===== src/rtl/ptw_sv39_pkg.sv =====
// Shared types and constants for the Sv39 page-table walker.
package ptw_sv39_pkg;

    localparam int unsigned PAGE_SHIFT = 12;
    localparam int unsigned PTE_SHIFT  = 3;
    localparam logic [3:0]  SV39_MODE  = 4'd8;
    localparam int unsigned VPN_BITS   = 9;

    typedef enum logic [2:0] {
        StIdle,
        StReq,
        StWait,
        StResp,
        StDrain
    } ptw_state_e;

    typedef struct packed {
        logic        id;
        logic [63:0] pte;
        logic [1:0]  level;
        logic        fault;
    } ptw_resp_t;

endpackage


===== src/rtl/ptw_sv39_pte_decode.sv =====
// Field extraction and structural checks for one Sv39 PTE at a given walk level.
module ptw_sv39_pte_decode (
    input  logic [63:0] pte,
    input  logic [1:0]  level,
    output logic [43:0] ppn,
    output logic        leaf,
    output logic        invalid,
    output logic        misaligned,
    output logic        a_bit
);

    logic unused_pte;

    assign ppn        = pte[53:10];
    assign leaf       = pte[1] | pte[3];
    // Write-only encodings are reserved.
    assign invalid    = ~pte[0] | (~pte[1] & pte[2]);
    assign a_bit      = pte[6];
    assign unused_pte = ^{pte[63:54], pte[9:7], pte[5:4]};

    always_comb begin
        case (level)
            2'd2:    misaligned = |ppn[17:0];
            2'd1:    misaligned = |ppn[8:0];
            default: misaligned = 1'b0;
        endcase
    end

endmodule


===== src/rtl/ptw_sv39.sv =====
// Sv39 page-table walker with round-robin I-TLB/D-TLB arbitration.
// Optional PTW_AD_CHECK_EN: leaves with A = 0 are reported as page faults.
module ptw_sv39
    import ptw_sv39_pkg::*;
#(
    parameter int unsigned LEVELS   = 3,
    parameter int unsigned PA_WIDTH = 56
) (
    input  logic                clk,
    input  logic                rstn,
    input  logic [63:0]         satp,
    input  logic                flush,
    input  logic                itlb_req_valid,
    output logic                itlb_req_ready,
    input  logic [26:0]         itlb_req_vpn,
    input  logic                dtlb_req_valid,
    output logic                dtlb_req_ready,
    input  logic [26:0]         dtlb_req_vpn,
    output logic                resp_valid,
    output logic                resp_id,
    output logic [63:0]         resp_pte,
    output logic [1:0]          resp_level,
    output logic                resp_fault,
    output logic                mem_req_valid,
    input  logic                mem_req_ready,
    output logic [PA_WIDTH-1:0] mem_addr,
    input  logic                mem_resp_valid,
    input  logic [63:0]         mem_rdata
);

    localparam logic [1:0] TOP_LEVEL = 2'(LEVELS - 1);

    ptw_state_e  state_q, state_d;
    logic [43:0] cur_ppn_q, cur_ppn_d;
    logic [26:0] vpn_q, vpn_d;
    logic [1:0]  level_q, level_d;
    logic        rr_last_q, rr_last_d;
    ptw_resp_t   resp_q, resp_d;

    logic [43:0] pte_ppn;
    logic        pte_leaf, pte_invalid, pte_misaligned, pte_a;
    logic        ad_fault, pte_fault;
    logic        grant_i, grant_d;
    logic [8:0]  vpn_sel;
    logic        unused_satp;

    assign unused_satp = ^satp[59:44];

    ptw_sv39_pte_decode u_pte_decode (
        .pte        (mem_rdata),
        .level      (level_q),
        .ppn        (pte_ppn),
        .leaf       (pte_leaf),
        .invalid    (pte_invalid),
        .misaligned (pte_misaligned),
        .a_bit      (pte_a)
    );

`ifdef PTW_AD_CHECK_EN
    assign ad_fault = ~pte_a;
`else
    logic unused_a;
    assign unused_a = pte_a;
    assign ad_fault = 1'b0;
`endif

    assign pte_fault = pte_invalid | (pte_leaf & (pte_misaligned | ad_fault)) |
                       (~pte_leaf & (level_q == 2'd0));

    // rr_last_q = 1 means the D-TLB was granted last, so the I-TLB wins a tie.
    assign grant_i = itlb_req_valid & (~dtlb_req_valid | rr_last_q);
    assign grant_d = dtlb_req_valid & (~itlb_req_valid | ~rr_last_q);

    always_comb begin
        case (level_q)
            2'd2:    vpn_sel = vpn_q[26:18];
            2'd1:    vpn_sel = vpn_q[17:9];
            default: vpn_sel = vpn_q[8:0];
        endcase
    end

    always_comb begin
        state_d        = state_q;
        cur_ppn_d      = cur_ppn_q;
        vpn_d          = vpn_q;
        level_d        = level_q;
        rr_last_d      = rr_last_q;
        resp_d         = resp_q;
        itlb_req_ready = 1'b0;
        dtlb_req_ready = 1'b0;
        mem_req_valid  = 1'b0;
        mem_addr       = '0;
        resp_valid     = 1'b0;
        resp_id        = 1'b0;
        resp_pte       = '0;
        resp_level     = '0;
        resp_fault     = 1'b0;

        unique case (state_q)
            StIdle: begin
                itlb_req_ready = grant_i & ~flush;
                dtlb_req_ready = grant_d & ~flush;
                if ((itlb_req_valid & itlb_req_ready) | (dtlb_req_valid & dtlb_req_ready)) begin
                    vpn_d      = dtlb_req_ready ? dtlb_req_vpn : itlb_req_vpn;
                    rr_last_d  = dtlb_req_ready;
                    cur_ppn_d  = satp[43:0];
                    level_d    = TOP_LEVEL;
                    resp_d.id  = dtlb_req_ready;
                    resp_d.pte = '0;
                    resp_d.level = TOP_LEVEL;
                    if (satp[63:60] != SV39_MODE) begin
                        resp_d.fault = 1'b1;
                        state_d      = StResp;
                    end else begin
                        resp_d.fault = 1'b0;
                        state_d      = StReq;
                    end
                end
            end
            StReq: begin
                mem_req_valid = 1'b1;
                mem_addr      = PA_WIDTH'({cur_ppn_q, {PAGE_SHIFT{1'b0}}}) +
                                PA_WIDTH'({vpn_sel, {PTE_SHIFT{1'b0}}});
                if (mem_req_ready) begin
                    state_d = flush ? StDrain : StWait;
                end else if (flush) begin
                    state_d = StIdle;
                end
            end
            StWait: begin
                if (mem_resp_valid) begin
                    if (flush) begin
                        state_d = StIdle;
                    end else if (pte_fault) begin
                        resp_d.fault = 1'b1;
                        resp_d.pte   = '0;
                        resp_d.level = level_q;
                        state_d      = StResp;
                    end else if (pte_leaf) begin
                        resp_d.pte   = mem_rdata;
                        resp_d.level = level_q;
                        state_d      = StResp;
                    end else begin
                        cur_ppn_d = pte_ppn;
                        level_d   = level_q - 2'd1;
                        state_d   = StReq;
                    end
                end else if (flush) begin
                    state_d = StDrain;
                end
            end
            StResp: begin
                resp_valid = 1'b1;
                resp_id    = resp_q.id;
                resp_pte   = resp_q.fault ? 64'd0 : resp_q.pte;
                resp_level = resp_q.level;
                resp_fault = resp_q.fault;
                state_d    = StIdle;
            end
            StDrain: begin
                if (mem_resp_valid) begin
                    state_d = StIdle;
                end
            end
            default: state_d = StIdle;
        endcase
    end

    always_ff @(posedge clk or negedge rstn) begin
        if (!rstn) begin
            state_q   <= StIdle;
            cur_ppn_q <= '0;
            vpn_q     <= '0;
            level_q   <= TOP_LEVEL;
            rr_last_q <= 1'b1;
            resp_q    <= '0;
        end else begin
            state_q   <= state_d;
            cur_ppn_q <= cur_ppn_d;
            vpn_q     <= vpn_d;
            level_q   <= level_d;
            rr_last_q <= rr_last_d;
            resp_q    <= resp_d;
        end
    end

endmodule


===== config.mk =====
export PLATFORM = ihp-sg13g2
export DESIGN_NAME = ptw_sv39
export DESIGN_NICKNAME = d
export VERILOG_FILES = /design/src/rtl/ptw_sv39_pkg.sv /design/src/rtl/ptw_sv39_pte_decode.sv /design/src/rtl/ptw_sv39.sv
export SDC_FILE = /design/constraint.sdc
export NUM_CORES = 1
export LEC_CHECK = 0
export BUFFER_PORTS_ARGS = -buffer_cell sg13g2_buf_2
export CAP_MARGIN = 20
export CORE_MARGIN = 20
export CORE_UTILIZATION = 28
export CTS_BUF_LIST = sg13g2_buf_8
export CTS_CLUSTER_SIZE = 8
export DETAILED_ROUTE_END_ITERATION = 8
export PLACE_DENSITY_LB_ADDON = 0.1
export SYNTH_ARGS = -nofsm -noshare
export SYNTH_HDL_FRONTEND = slang
export SYNTH_SLANG_ARGS = --single-unit

===== constraint.sdc =====
create_clock -name clk -period 3.9 [get_ports clk]
set_clock_uncertainty 0.1 [all_clocks]
set_input_delay 0.585 -clock clk [delete_from_list [all_inputs] [get_ports clk]]
set_output_delay 0.585 -clock clk [all_outputs]
set_load 0.01 [all_outputs]

======== Word-level counts from Yosys, hierarchy flattened ========
Index checks and enable logic that the tools add are counted.
word-level totals
  flip-flop bits (word level) ............. 145
  input port bits ......................... 189
  output and inout bits ................... 128
  word-level logic and storage cells ...... 106
operators by class
  $add $sub $neg .......................... 2
  equality and inequality tests ........... 17
  muxes and demuxes ....................... 45
  bitwise operators ....................... 23
  reductions and logical operators ........ 10
operators by type and width
  cell                                           number
  2-to-1 mux 44 bit                              5
  2-to-1 mux 67 bit                              3
  case mux 67 bit (2 select lines)               1
  2-to-1 mux 66 bit                              2
  2-to-1 mux 64 bit                              2
  case mux 44 bit (2 select lines)               1
  adder 56 x 12 -> 56 bit                        1
  2-to-1 mux 56 bit                              1
  2-to-1 mux 27 bit                              1
  2-to-1 mux 3 bit                               7
  2-to-1 mux 2 bit                               10
  case mux 9 bit (2 select lines)                1
  OR reduction 18 bit                            1
  != test 2 bit, second input constant           7
  case mux 3 bit (4 select lines)                1
  AND reduction 5 bit                            2
  AND 1 bit                                      9
  != test 3 bit, second input constant           3
  OR reduction 9 bit                             1
  2-to-1 mux 1 bit                               8
  inverter 1 bit                                 7
  bitwise OR 1 bit                               7
  == test 3 x 2 -> 1 bit, second input constant  2
  AND reduction 6 bit                            1
  13 further kinds                               13

======== Depth between registers and ports, before layout ========
Gate-level depths: netlist (run 1).
  depth in word-level cells ............... 9
  mapped depth ............................ 10
  mapped depth without buffers ............ 5

======== Cells and area by module ========
Synthesis (run 1) repeated with hierarchy kept, for this count alone.
unflattened totals
  cell total of the unflattened synthesis .. 888
  area, all modules ....................... 14,761.8 um2
by module, submodules not included
  module               instances  cells an instance  area each (um2)  seq. area each (um2)
  ptw_sv39             1          829                14,262.9         7,103.4
  ptw_sv39_pte_decode  1          59                 499.0            0.0

======== Least setup slack after synthesis (run 1) ========
No wires, ideal clock.
  path kind ............................... input port to output port
  from .................................... input flush
  to ...................................... output dtlb_req_ready
  arrival time ............................ 1,164 ps
  data required time ...................... 3,215 ps
  slack ................................... 2,051 ps
  stages .................................. 6
  path through ............................ buf_1 > nand2b_1 > a21oi_1 > buf_1 > and2_1 > buf_1
between the ends
  word-level cells in the longest chain between the ends .. 3
RTL lines
  element           RTL line         text
  start, declared   ptw_sv39.sv:12   input logic flush,
  inverter 1 bit    ptw_sv39.sv:102  dtlb_req_ready = grant_d & ~flush;
  AND 1 bit         ptw_sv39.sv:102
  2-to-1 mux 1 bit  ptw_sv39.sv:99   unique case (state_q)
  end, declared     ptw_sv39.sv:17   output logic dtlb_req_ready,
No other way between the ends.

======== Worst setup path in the final report (run 1) ========
  from .................................... register state_q[1]
  to ...................................... output resp_pte[50]
between the ends
  word-level cells in the longest chain between the ends .. 2
RTL lines
  element                 RTL line         text
  start, declared         ptw_sv39.sv:33   ptw_state_e state_q, state_d;
  start signal, assigned  ptw_sv39.sv:171  state_q <= StIdle;
  start signal, assigned  ptw_sv39.sv:178  state_q <= state_d;
  == test 3 x 2 -> 1 bit  ptw_sv39.sv:99
  2-to-1 mux 64 bit       ptw_sv39.sv:99
  end, declared           ptw_sv39.sv:21   output logic [63:0] resp_pte,
No other way between the ends.

==> results of run 1 <==
==> metal layers <==
| metal | track usage (%) | vias up |
|---|---|---|
| Metal5 | 0 | - |
| Metal4 | 0.0982 | 0 |
| Metal3 | 12.1 | 22 |
| Metal2 | 16.6 | 3009 |
| Metal1 | - | 3539 |
==> cell usage after synthesis, drive strengths merged, types with 3 or more instances <==
master and instances:
dfrbpq 145, and2 120, mux2 105, nor2b 95
buf 66, a21o 65, o21ai 33, nand2 31
a21oi 29, nor2 25, nor3 18, inv 14
a22oi 10, nand3 8, nand2b 6, a221oi 4
or2 4, nand4 3
==> cell families after synthesis <==
kind of cell	Yosys count	share of synthesized area, %
compound gates	141	10.9
buf+inv	80	6.44
flops	145	49.6
mux	105	13.3
other cells	1	0.0507
simple gates	317	19.7
==> path summary, 6_finish.rpt <==
check                      slack (ps)              startpoint                         to
setup / recovery                 1220  state_q[1]$_DFFE_PN0P_               resp_pte[50]
hold reg to reg                   180   vpn_q[12]$_DFFE_PN0P_      vpn_q[12]$_DFFE_PN0P_
setup reg to reg                 1740  state_q[1]$_DFFE_PN0P_  cur_ppn_q[15]$_DFFE_PN0P_
min in group asynchronous         440                    rstn   cur_ppn_q[8]$_DFFE_PN0P_
hold / removal                    180   vpn_q[12]$_DFFE_PN0P_      vpn_q[12]$_DFFE_PN0P_
max in group asynchronous        2260                    rstn     resp_q[66]$_DFFE_PN0P_
==> stage by stage <==
step | utilization, % | cells | instance area, sq um
2_1_floorplan | - | 791 | 14300
3_3_place_gp | 33.5 | 1117 | 16900
3_5_place_dp | 33.5 | 1117 | 16900
4_1_cts | 36.0 | 1181 | 18100
5_1_grt | 36.0 | 1181 | 18100
6_report | 36.0 | 1181 | 18100
==> state kept, by name, indices dropped and copies added, names as in the netlist <==
| name | cells |
|---|---|
| vpn_q | 27 |
| level_q | 2 |
| cur_ppn_q | 44 |
| rr_last_q | 1 |
| resp_q | 68 |
| state_q | 3 |
==> power breakdown <==
group	switching [W]	total, W	internal, W
Sequential	0.000157	0.00279	0.00263
Clock	0.000513	0.00145	0.000931
Combinational	0.000678	0.00144	0.000761
Total	0.00135	0.00567	0.00432
==> critical path, stage by stage, from the launching register on <==
cell and delay [ps]:
dfrbpq_1 250, nor2b_2 200, and2_1 230, and2_1 240, buf_1 170, buf_1 180
buf_1 190, and2_1 140, buf_2 90
==> area by class of cell <==
class,count,area [sq um]
clock buffer,49,1160
clock inverter,15,81.6
fill,3296,32200
inverter,14,76.2
multi-input combinational,563,6280
sequential,145,7100
tie,3,21.8
timing repair buffer,392,3390
==> flow_summary.json, run 1 <==
{
  "status": "finished with violations",
  "failed_checks": "max-fanout violations",
  "area_growth_syn_to_layout_pct": 26.5,
  "critPathMaxFanout": 8,
  "ctsResizeCount": 0,
  "drc": 0,
  "startpoint_type": "flop",
  "synth.avg_cell_area_sq_um": 18.1,
  "fin_crit_ps": 2680,
  "io_pins": 317,
  "drt_wl_total_mm": 38.5,
  "finalSetupViolations": 0,
  "num_vias": 6570,
  "crit_arrival_ps": 2000,
  "core_region_area_sq_um": 50300,
  "syn-cell-area_sq_um": 14300,
  "drt_pass1_iterations": 4,
  "yosysWarnings": 1,
  "synth.largest_area_cell": "dfrbpq_1",
  "overflow": 0,
  "cts.clk_slew.worst_paths_ps": 30,
  "wl_metal3_mm": 18.3,
  "antenna_found_initial": 0,
  "synth_seq_cells": 145,
  "fmax_mhz": 373,
  "fin_ws_ps": 1220,
  "die_h_um": 266,
  "path_class": "reg2out",
  "finalCritPeriodShare_pct": 68.8,
  "metal4_length_um": 167,
  "synth_seq_area_share_pct": 49.6,
  "io_buffers": 297,
  "power_w": 0.00567,
  "finalHoldViolations": 0,
  "nWellTaps": 0,
  "endpoint_kind": "output pin",
  "slew_viol_final": 0,
  "grt_pass1_wl_mm": 56.4,
  "syn_inst": 789,
  "setup_tns_ps": 0,
  "clock_sinks": 145,
  "viasPerCell": 5.56,
  "rsz0062_at_grt": "no",
  "netlist.area_leader.share_pct": 49.6,
  "routed.top_layer": "Metal4",
  "grt_pass1_vias": 7543,
  "drv_fanout": 1,
  "gp_congestion": 0.566,
  "min_path_type": "reg2reg",
  "cp_data_required_time_ps": 3210,
  "antenna_left": 0,
  "grt_use_total_pct": 7.10,
  "reg2reg_depth": 8,
  "cts_tree": "built",
  "max_slew_margin_pct": 83.6,
  "cts_root_buf": "buf_8",
  "hold_ws_ps": 181,
  "worst_pin_slew_ps": 410,
  "diodes": 0,
  "clock_path_buffers": 3,
  "first_iter_violations": 231,
  "detailedPlace.worstSlack_ps": 1430,
  "post-cts-setup-buffer-count": 0,
  "grt_max_degree": 17,
  "hpwl_mm": 30.8,
  "die_w_um": 266,
  "rows": 59,
  "cap_violations": 0,
  "synth_ff_type": "dfrbpq_1",
  "min_path_cells": 2,
  "netlist-cell-type-count": 29,
  "hold_buffers": 0,
  "metal2Wirelength_mm": 20.0,
  "layout_common_cells": "buf_2, dfrbpq_1, and2_1, mux2_1, nor2b_1",
  "fin_nets": 1357,
  "clk_latency_ps": 300,
  "mostFrequentLayoutCell": "buf_2",
  "cts_buffers": 49,
  "leakage_nw": 2110,
  "dieArea_sq_um": 70800,
  "peakVddDrop_uv": 2430,
  "routedWlPerCell_um": 32.6,
  "synth_area_leaders": "dfrbpq_1, mux2_1, and2_1",
  "layout-drive-gt1-share_pct": 29.6,
  "h-tree-depth": 5,
  "initial_core_util_pct": 28.4,
  "power_density_nw_per_um2": 313
}
(Power assumes the default switching activity.)
==> inputs of run 2 (changes only) <==
--- a/config.mk
+++ b/config.mk
@@ -5,6 +5,7 @@
 export SDC_FILE = /design/constraint.sdc
 export NUM_CORES = 1
 export LEC_CHECK = 0
+export ABC_AREA = 1
 export BUFFER_PORTS_ARGS = -buffer_cell sg13g2_buf_2
 export CAP_MARGIN = 20
 export CORE_MARGIN = 20
==> constraint.sdc (replaced) <==
create_clock -name clk -period 2.5 [get_ports clk]
set_clock_uncertainty 0.1 [all_clocks]
set_input_delay 0.375 -clock clk [delete_from_list [all_inputs] [get_ports clk]]
set_output_delay 0.375 -clock clk [all_outputs]
set_load 0.01 [all_outputs]
==> run 2 against run 1 <==
The flow still finishes with violations (max-fanout violations). Area after synthesis grew 2.7%. Clock-buffer cell count is the same. Hold slack lost 34 ps. Final cell count grew 20%. Non-clock buffer count grew 44. Synthesized cell count grew 26%. Die area grew 2.3%. Sequential power grew 55%. Critical path depth grew 1. Register-to-register slack lost 1000 ps. Combinational power grew 72%. Cell area grew 2.9%. Critical path type unchanged. Critical endpoint is now resp_pte[21]. Largest cell class unchanged.
==> flow_summary.json, run 2 <==
{
  "status": "finished with violations",
  "failed_checks": "max-fanout violations",
  "nWellTaps": 0,
  "dp.cells": 1353,
  "grt_pass1_wl_mm": 62.6,
  "post-cts-setup-buffer-count": 0,
  "regMostFlops": "resp_q",
  "crit_top_cell": "nand2_1",
  "largest_register_ffs": 68,
  "synth_area_leaders": "dfrbpq_1, nand2_1, o21ai_1",
  "layout-drive-gt1-share_pct": 30.4,
  "grt_use_total_pct": 7.67,
  "drt_pass1_iterations": 4,
  "endpoint_kind": "output pin",
  "fmax_mhz": 469,
  "cap_violations": 0,
  "netlist-cell-type-count": 25,
  "max_stage_delay_ps": 230,
  "top_regs": "resp_q (68), cur_ppn_q (44), vpn_q (27)",
  "cts_buffers": 49,
  "cp.buffers_inverters": 5,
  "overflow": 0,
  "dieArea_sq_um": 72400,
  "layout_common_cells": "buf_2, nand2_1, dfrbpq_1, buf_1, o21ai_1",
  "hpwl_mm": 35.3,
  "drt_wl_total_mm": 42.8,
  "slew_viol_final": 0,
  "num_vias": 7645,
  "clock_sinks": 145,
  "area_growth_syn_to_layout_pct": 26.8,
  "fin_nets": 1593,
  "yosysWarnings": 1,
  "pwr-share-clk_pct": 24.8,
  "cts_root_buf": "buf_8",
  "die_h_um": 269,
  "io_buffers": 297,
  "power_w": 0.00905,
  "hold_ws_ps": 147,
  "detailedPlace.worstSlack_ps": 470,
  "first_iter_violations": 218,
  "syn_inst": 993,
  "initial_core_util_pct": 28.8,
  "finalSetupViolations": 0,
  "fin_ws_ps": 369,
  "cp_slowest_cell": "nand2_1",
  "critPathMaxFanout": 8,
  "power.internal_w": 0.00643,
  "cp_cell_sequence": "inv_2 > nor2_1 > nand2_1 > inv_1 > nand2_1 > buf_4 > buf_1 > nor2b_1 > buf_2",
  "combPwrFrac_pct": 27.5,
  "path_class": "reg2out",
  "finalCritPeriodShare_pct": 85.2,
  "antenna_found_initial": 0,
  "gp_congestion": 0.587,
  "crit_cells": 9,
  "pwr-share-seq_pct": 47.7,
  "post-synth-top-count-cell": "nand2_1",
  "crit_arrival_ps": 1660,
  "rows": 59,
  "synth.largest_area_cell": "dfrbpq_1",
  "fin_crit_ps": 2130,
  "routedWlPerCell_um": 30.2,
  "drv_fanout": 1,
  "syn-cell-area_sq_um": 14700,
  "startpoint_type": "flop",
  "mostFrequentLayoutCell": "buf_2",
  "cp_top_family": "buffers and inverters",
  "drc": 0,
  "grt_max_degree": 17,
  "antenna_left": 0,
  "hold_buffers": 0,
  "cts_tree": "built",
  "worst_pin_slew_ps": 363,
  "max_slew_margin_pct": 85.5,
  "layoutNonFillerInstCount": 1417,
  "ctsResizeCount": 0,
  "power_density_nw_per_um2": 485,
  "reg2reg_depth": 7,
  "grt_pass1_vias": 8390,
  "core_region_area_sq_um": 51000,
  "synth_seq_area_share_pct": 48.3,
  "clk_latency_ps": 300,
  "diodes": 0,
  "setup_tns_ps": 0,
  "cp_data_required_time_ps": 2030,
  "synth_seq_cells": 145,
  "io_pins": 317,
  "peakVddDrop_uv": 8270,
  "leakage_nw": 2100,
  "rsz0062_at_grt": "no",
  "h-tree-depth": 5,
  "finalHoldViolations": 0,
  "clock_path_buffers": 3,
  "die_w_um": 269,
  "netlist.area_leader.share_pct": 48.3,
  "synth.avg_cell_area_sq_um": 14.8,
  "power.net_switching_w": 0.00261,
  "min_path_type": "in2reg",
  "swShare_pct": 28.9,
  "viasPerCell": 5.40,
  "cts.clk_slew.worst_paths_ps": 30,
  "synth_ff_type": "dfrbpq_1",
  "min_path_cells": 3,
  "synthTopCellsByCount": "nand2_1, dfrbpq_1, o21ai_1"
}
[run 2: cell count changes in the layout (fill, tap and decap cells not counted), sizes merged, moves of 14 or more]
cell	previous run	this run
nand2b	6	63
and2	120	0
o21ai	33	120
buf	441	485
a21o	65	0
inv	29	90
nor2b	95	67
nor2	25	93
nand2	31	220
nand4	3	63
nor3	18	4
mux2	105	0
[run 2: area by class of cell]
cell class              count  area [sq um]
clock inverters            15          81.6
repair buffers            436          3740
inverters                  75           421
multi-input cells         694          6110
flip-flops and latches    145          7100
tie cells                   3          21.8
clock buffers              49          1160
fillers                  3452         32300
[run 2: metrics by stage]
stage	instance area, sq um	utilization [%]
6_report	18600	36.6
5_1_grt	18600	36.6
3_5_place_dp	17400	34.1
3_3_place_gp	17400	34.1
4_1_cts	18600	36.6
2_1_floorplan	14700	-
[run 2: power groups by stage]
| stage | Clock, W | Sequential [W] | Combinational, W |
|---|---|---|---|
| 2_1_floorplan | 0 | 0.00427 | 0.00199 |
| 3_3_place_gp | 0 | 0.00435 | 0.00252 |
| 3_5_place_dp | 0 | 0.00435 | 0.00252 |
| 4_1_cts | 0.00228 | 0.00433 | 0.00254 |
| 5_1_grt | 0.00239 | 0.00437 | 0.00283 |
| 6_report | 0.00224 | 0.00432 | 0.00248 |
[run 2: layer usage]
layer	share of wire, %	routed length (um)	vias up	global-route usage (%)
Metal2	52	22400	3458	17.9
Metal3	47	20300	34	13.2
Metal5	0	0	-	0
Metal4	0.51	217	0	0
Metal1	-	-	4153	-
[run 2: path summary, 6_finish.rpt]
check	from	end	slack, ps
setup / recovery	state_q[1]$_DFFE_PN0P_	resp_pte[21]	370
hold / removal	mem_rdata[63]	resp_q[66]$_DFFE_PN0P_	150
setup reg to reg	state_q[2]$_DFFE_PN0P_	resp_q[18]$_DFFE_PN0P_	740
hold reg to reg	cur_ppn_q[18]$_DFFE_PN0P_	cur_ppn_q[18]$_DFFE_PN0P_	190
max in group asynchronous	rstn	resp_q[65]$_DFFE_PN0P_	1390
min in group asynchronous	rstn	vpn_q[20]$_DFFE_PN0P_	210
[run 2: worst min-delay path: stages]
cell,delay (ps)
buf_2,60
nand4_1,40
nand2_1,40
[run 2: cell families after synthesis]
group | synth area share [%]
AO/OA/AOI/OAI | 10.8
buffers and inverters | 10.0
flip-flops | 48.3
other | 0.0494
AND/OR/NAND/NOR | 30.8
==> inputs of run 3 (changes only) <==
--- a/config.mk
+++ b/config.mk
@@ -8,6 +8,8 @@
 export ABC_AREA = 1
 export BUFFER_PORTS_ARGS = -buffer_cell sg13g2_buf_2
 export CAP_MARGIN = 20
+export CELL_PAD_IN_SITES_DETAIL_PLACEMENT = 1
+export CELL_PAD_IN_SITES_GLOBAL_PLACEMENT = 2
 export CORE_MARGIN = 20
 export CORE_UTILIZATION = 28
 export CTS_BUF_LIST = sg13g2_buf_8
==> run 3 against run 2 <==
First-iteration DRC count is 11% lower. Hold slack got worse by 3.1 ps. The flow still finishes with violations (max-fanout violations). Register-to-register slack lost 130 ps. Clock power hardly changed. Routed wire length is 0.39% higher. Combinational power about the same. Setup slack worse by 24 ps. Fmax down 1.1%. Sequential power is essentially flat. Global-route usage about the same.
==> flow_summary.json, run 3 (synthesis gave the netlist of run 2 again) <==
{
  "cp_top_family": "buffers and inverters",
  "power_w": 0.00902,
  "die_h_um": 269,
  "io_pins": 317,
  "grt_max_degree": 17,
  "endpoint_kind": "output pin",
  "die_w_um": 269,
  "critPathMaxFanout": 8,
  "max_slew_margin_pct": 84.1,
  "rsz0062_at_grt": "no",
  "power.internal_w": 0.00641,
  "layout-drive-gt1-share_pct": 29.9,
  "clock_sinks": 145,
  "slew_viol_final": 0,
  "clk_latency_ps": 310,
  "fillCellCount": 3811,
  "power.net_switching_w": 0.00262,
  "worstHoldStart": "mem_rdata[58]",
  "drt_pass1_iterations": 4,
  "finalHoldViolations": 0,
  "max_stage_delay_ps": 260,
  "status": "finished with violations",
  "antenna_found_initial": 0,
  "layout_common_cells": "buf_2, nand2_1, dfrbpq_1, buf_1, o21ai_1",
  "hold_buffers": 0,
  "fin_nets": 1592,
  "swShare_pct": 29.0,
  "r2r_start": "state_q[1]$_DFFE_PN0P_",
  "r2r_slack_ps": 610,
  "diodes": 0,
  "viasPerCell": 5.36,
  "worst_pin_slew_ps": 398,
  "largest_register_ffs": 68,
  "num_vias": 7596,
  "cap_violations": 0,
  "min_path_type": "in2reg",
  "path_class": "reg2out",
  "cp.buffers_inverters": 5,
  "min_path_cells": 3,
  "grt_pass1_wl_mm": 63.1,
  "dpl_cell_area_sq_um": 17400,
  "dieArea_sq_um": 72400,
  "antenna_left": 0,
  "area_growth_syn_to_layout_pct": 26.7,
  "io_buffers": 297,
  "pwr-share-clk_pct": 24.9,
  "regMostFlops": "resp_q",
  "cp_cell_sequence": "inv_2 > nor2_1 > nand2_1 > inv_1 > nand2_1 > buf_4 > buf_1 > nor2b_1 > buf_2",
  "hold_ws_ps": 144,
  "cp_data_required_time_ps": 2030,
  "gp_congestion": 0.561,
  "setup_tns_ps": 0,
  "reg2reg_depth": 11,
  "crit_arrival_ps": 1680,
  "drc": 0,
  "cp_slowest_cell": "nand2_1",
  "drv_fanout": 1,
  "fin_crit_ps": 2150,
  "worstReg2RegEnd": "resp_q[32]$_DFFE_PN0P_",
  "cts_buffers": 49,
  "fin_area_sq_um": 18600,
  "hpwl_mm": 35.5,
  "grt_pass1_vias": 8608,
  "post-cts-setup-buffer-count": 0,
  "drt_wl_total_mm": 43.0,
  "hold_end": "resp_q[61]$_DFFE_PN0P_",
  "leakage_nw": 1990,
  "crit_cells": 9,
  "clock_path_buffers": 3,
  "finalCritPeriodShare_pct": 86.2,
  "fmax_mhz": 464,
  "startpoint_type": "flop",
  "core_region_area_sq_um": 51000,
  "initial_core_util_pct": 28.8,
  "overflow": 0,
  "rows": 59,
  "crit_top_cell": "nand2_1",
  "h-tree-depth": 5,
  "first_iter_violations": 195,
  "cts_root_buf": "buf_8",
  "combPwrFrac_pct": 27.4,
  "finalSetupViolations": 0,
  "top_regs": "resp_q (68), cur_ppn_q (44), vpn_q (27)",
  "cts.clk_slew.worst_paths_ps": 30,
  "fin_util_pct": 36.5,
  "pwr-share-seq_pct": 47.7,
  "mostFrequentLayoutCell": "buf_2",
  "routedWlPerCell_um": 30.4,
  "power_density_nw_per_um2": 485,
  "cts_tree": "built",
  "grt_use_total_pct": 7.69,
  "nWellTaps": 0,
  "failed_checks": "max-fanout violations",
  "ctsResizeCount": 0,
  "peakVddDrop_uv": 8540
}
==> run 3: cell type report <==
type	count	area (sq um)	area share [%]
clock buffers	49	1160	6.21
clock inverters	15	81.6	0.439
inverters	75	421	2.26
multi-input cells	694	6110	32.8
flip-flops and latches	145	7100	38.2
tie cells	3	21.8	0.117
repair buffers	435	3720	20.0
==> run 3: worst max-delay path by stage <==
stage	startpoint	to	slack, ps
final	state_q[1]$_DFFE_PN0P_	resp_pte[3]	350
after global routing	state_q[1]$_DFFE_PN0P_	resp_pte[11]	60
after CTS	state_q[1]$_DFFE_PN0P_	resp_pte[3]	220
after detailed placement	dtlb_req_valid	resp_q[28]$_DFFE_PN0P_	410
after global placement	dtlb_req_valid	resp_q[28]$_DFFE_PN0P_	430
after floorplan	dtlb_req_valid	resp_q[10]$_DFFE_PN0P_	1100
==> run 3: tightest hold or removal path: cells and delay by family <==
family / cells / cell delay (ps)
and+or+nand+nor: 2 / 80
buffers and inverters: 1 / 60
==> run 3: power groups by stage <==
stage	Combinational (W)	Sequential [W]	Clock, W
after CTS	0.00253	0.00432	0.00229
after detailed placement	0.00252	0.00434	0
final	0.00247	0.00431	0.00225
after floorplan	0.00199	0.00427	0
after global routing	0.00283	0.00436	0.00240
after global placement	0.00249	0.00434	0
==> run 3: layer usage <==
metal   vias up  routed length, um  GRT usage [%]
Metal1     4164                  -              -
Metal2     3409              22700           18.0
Metal3       23              20200           13.2
Metal4        0                103              0
Metal5        -                  0              0
==> run 3: stage by stage <==
stage	cells	setup WS, ps
after floorplan	995	1100
after global placement	1352	425
after detailed placement	1352	414
after CTS	1416	219
after global routing	1416	63.1
final	1416	346
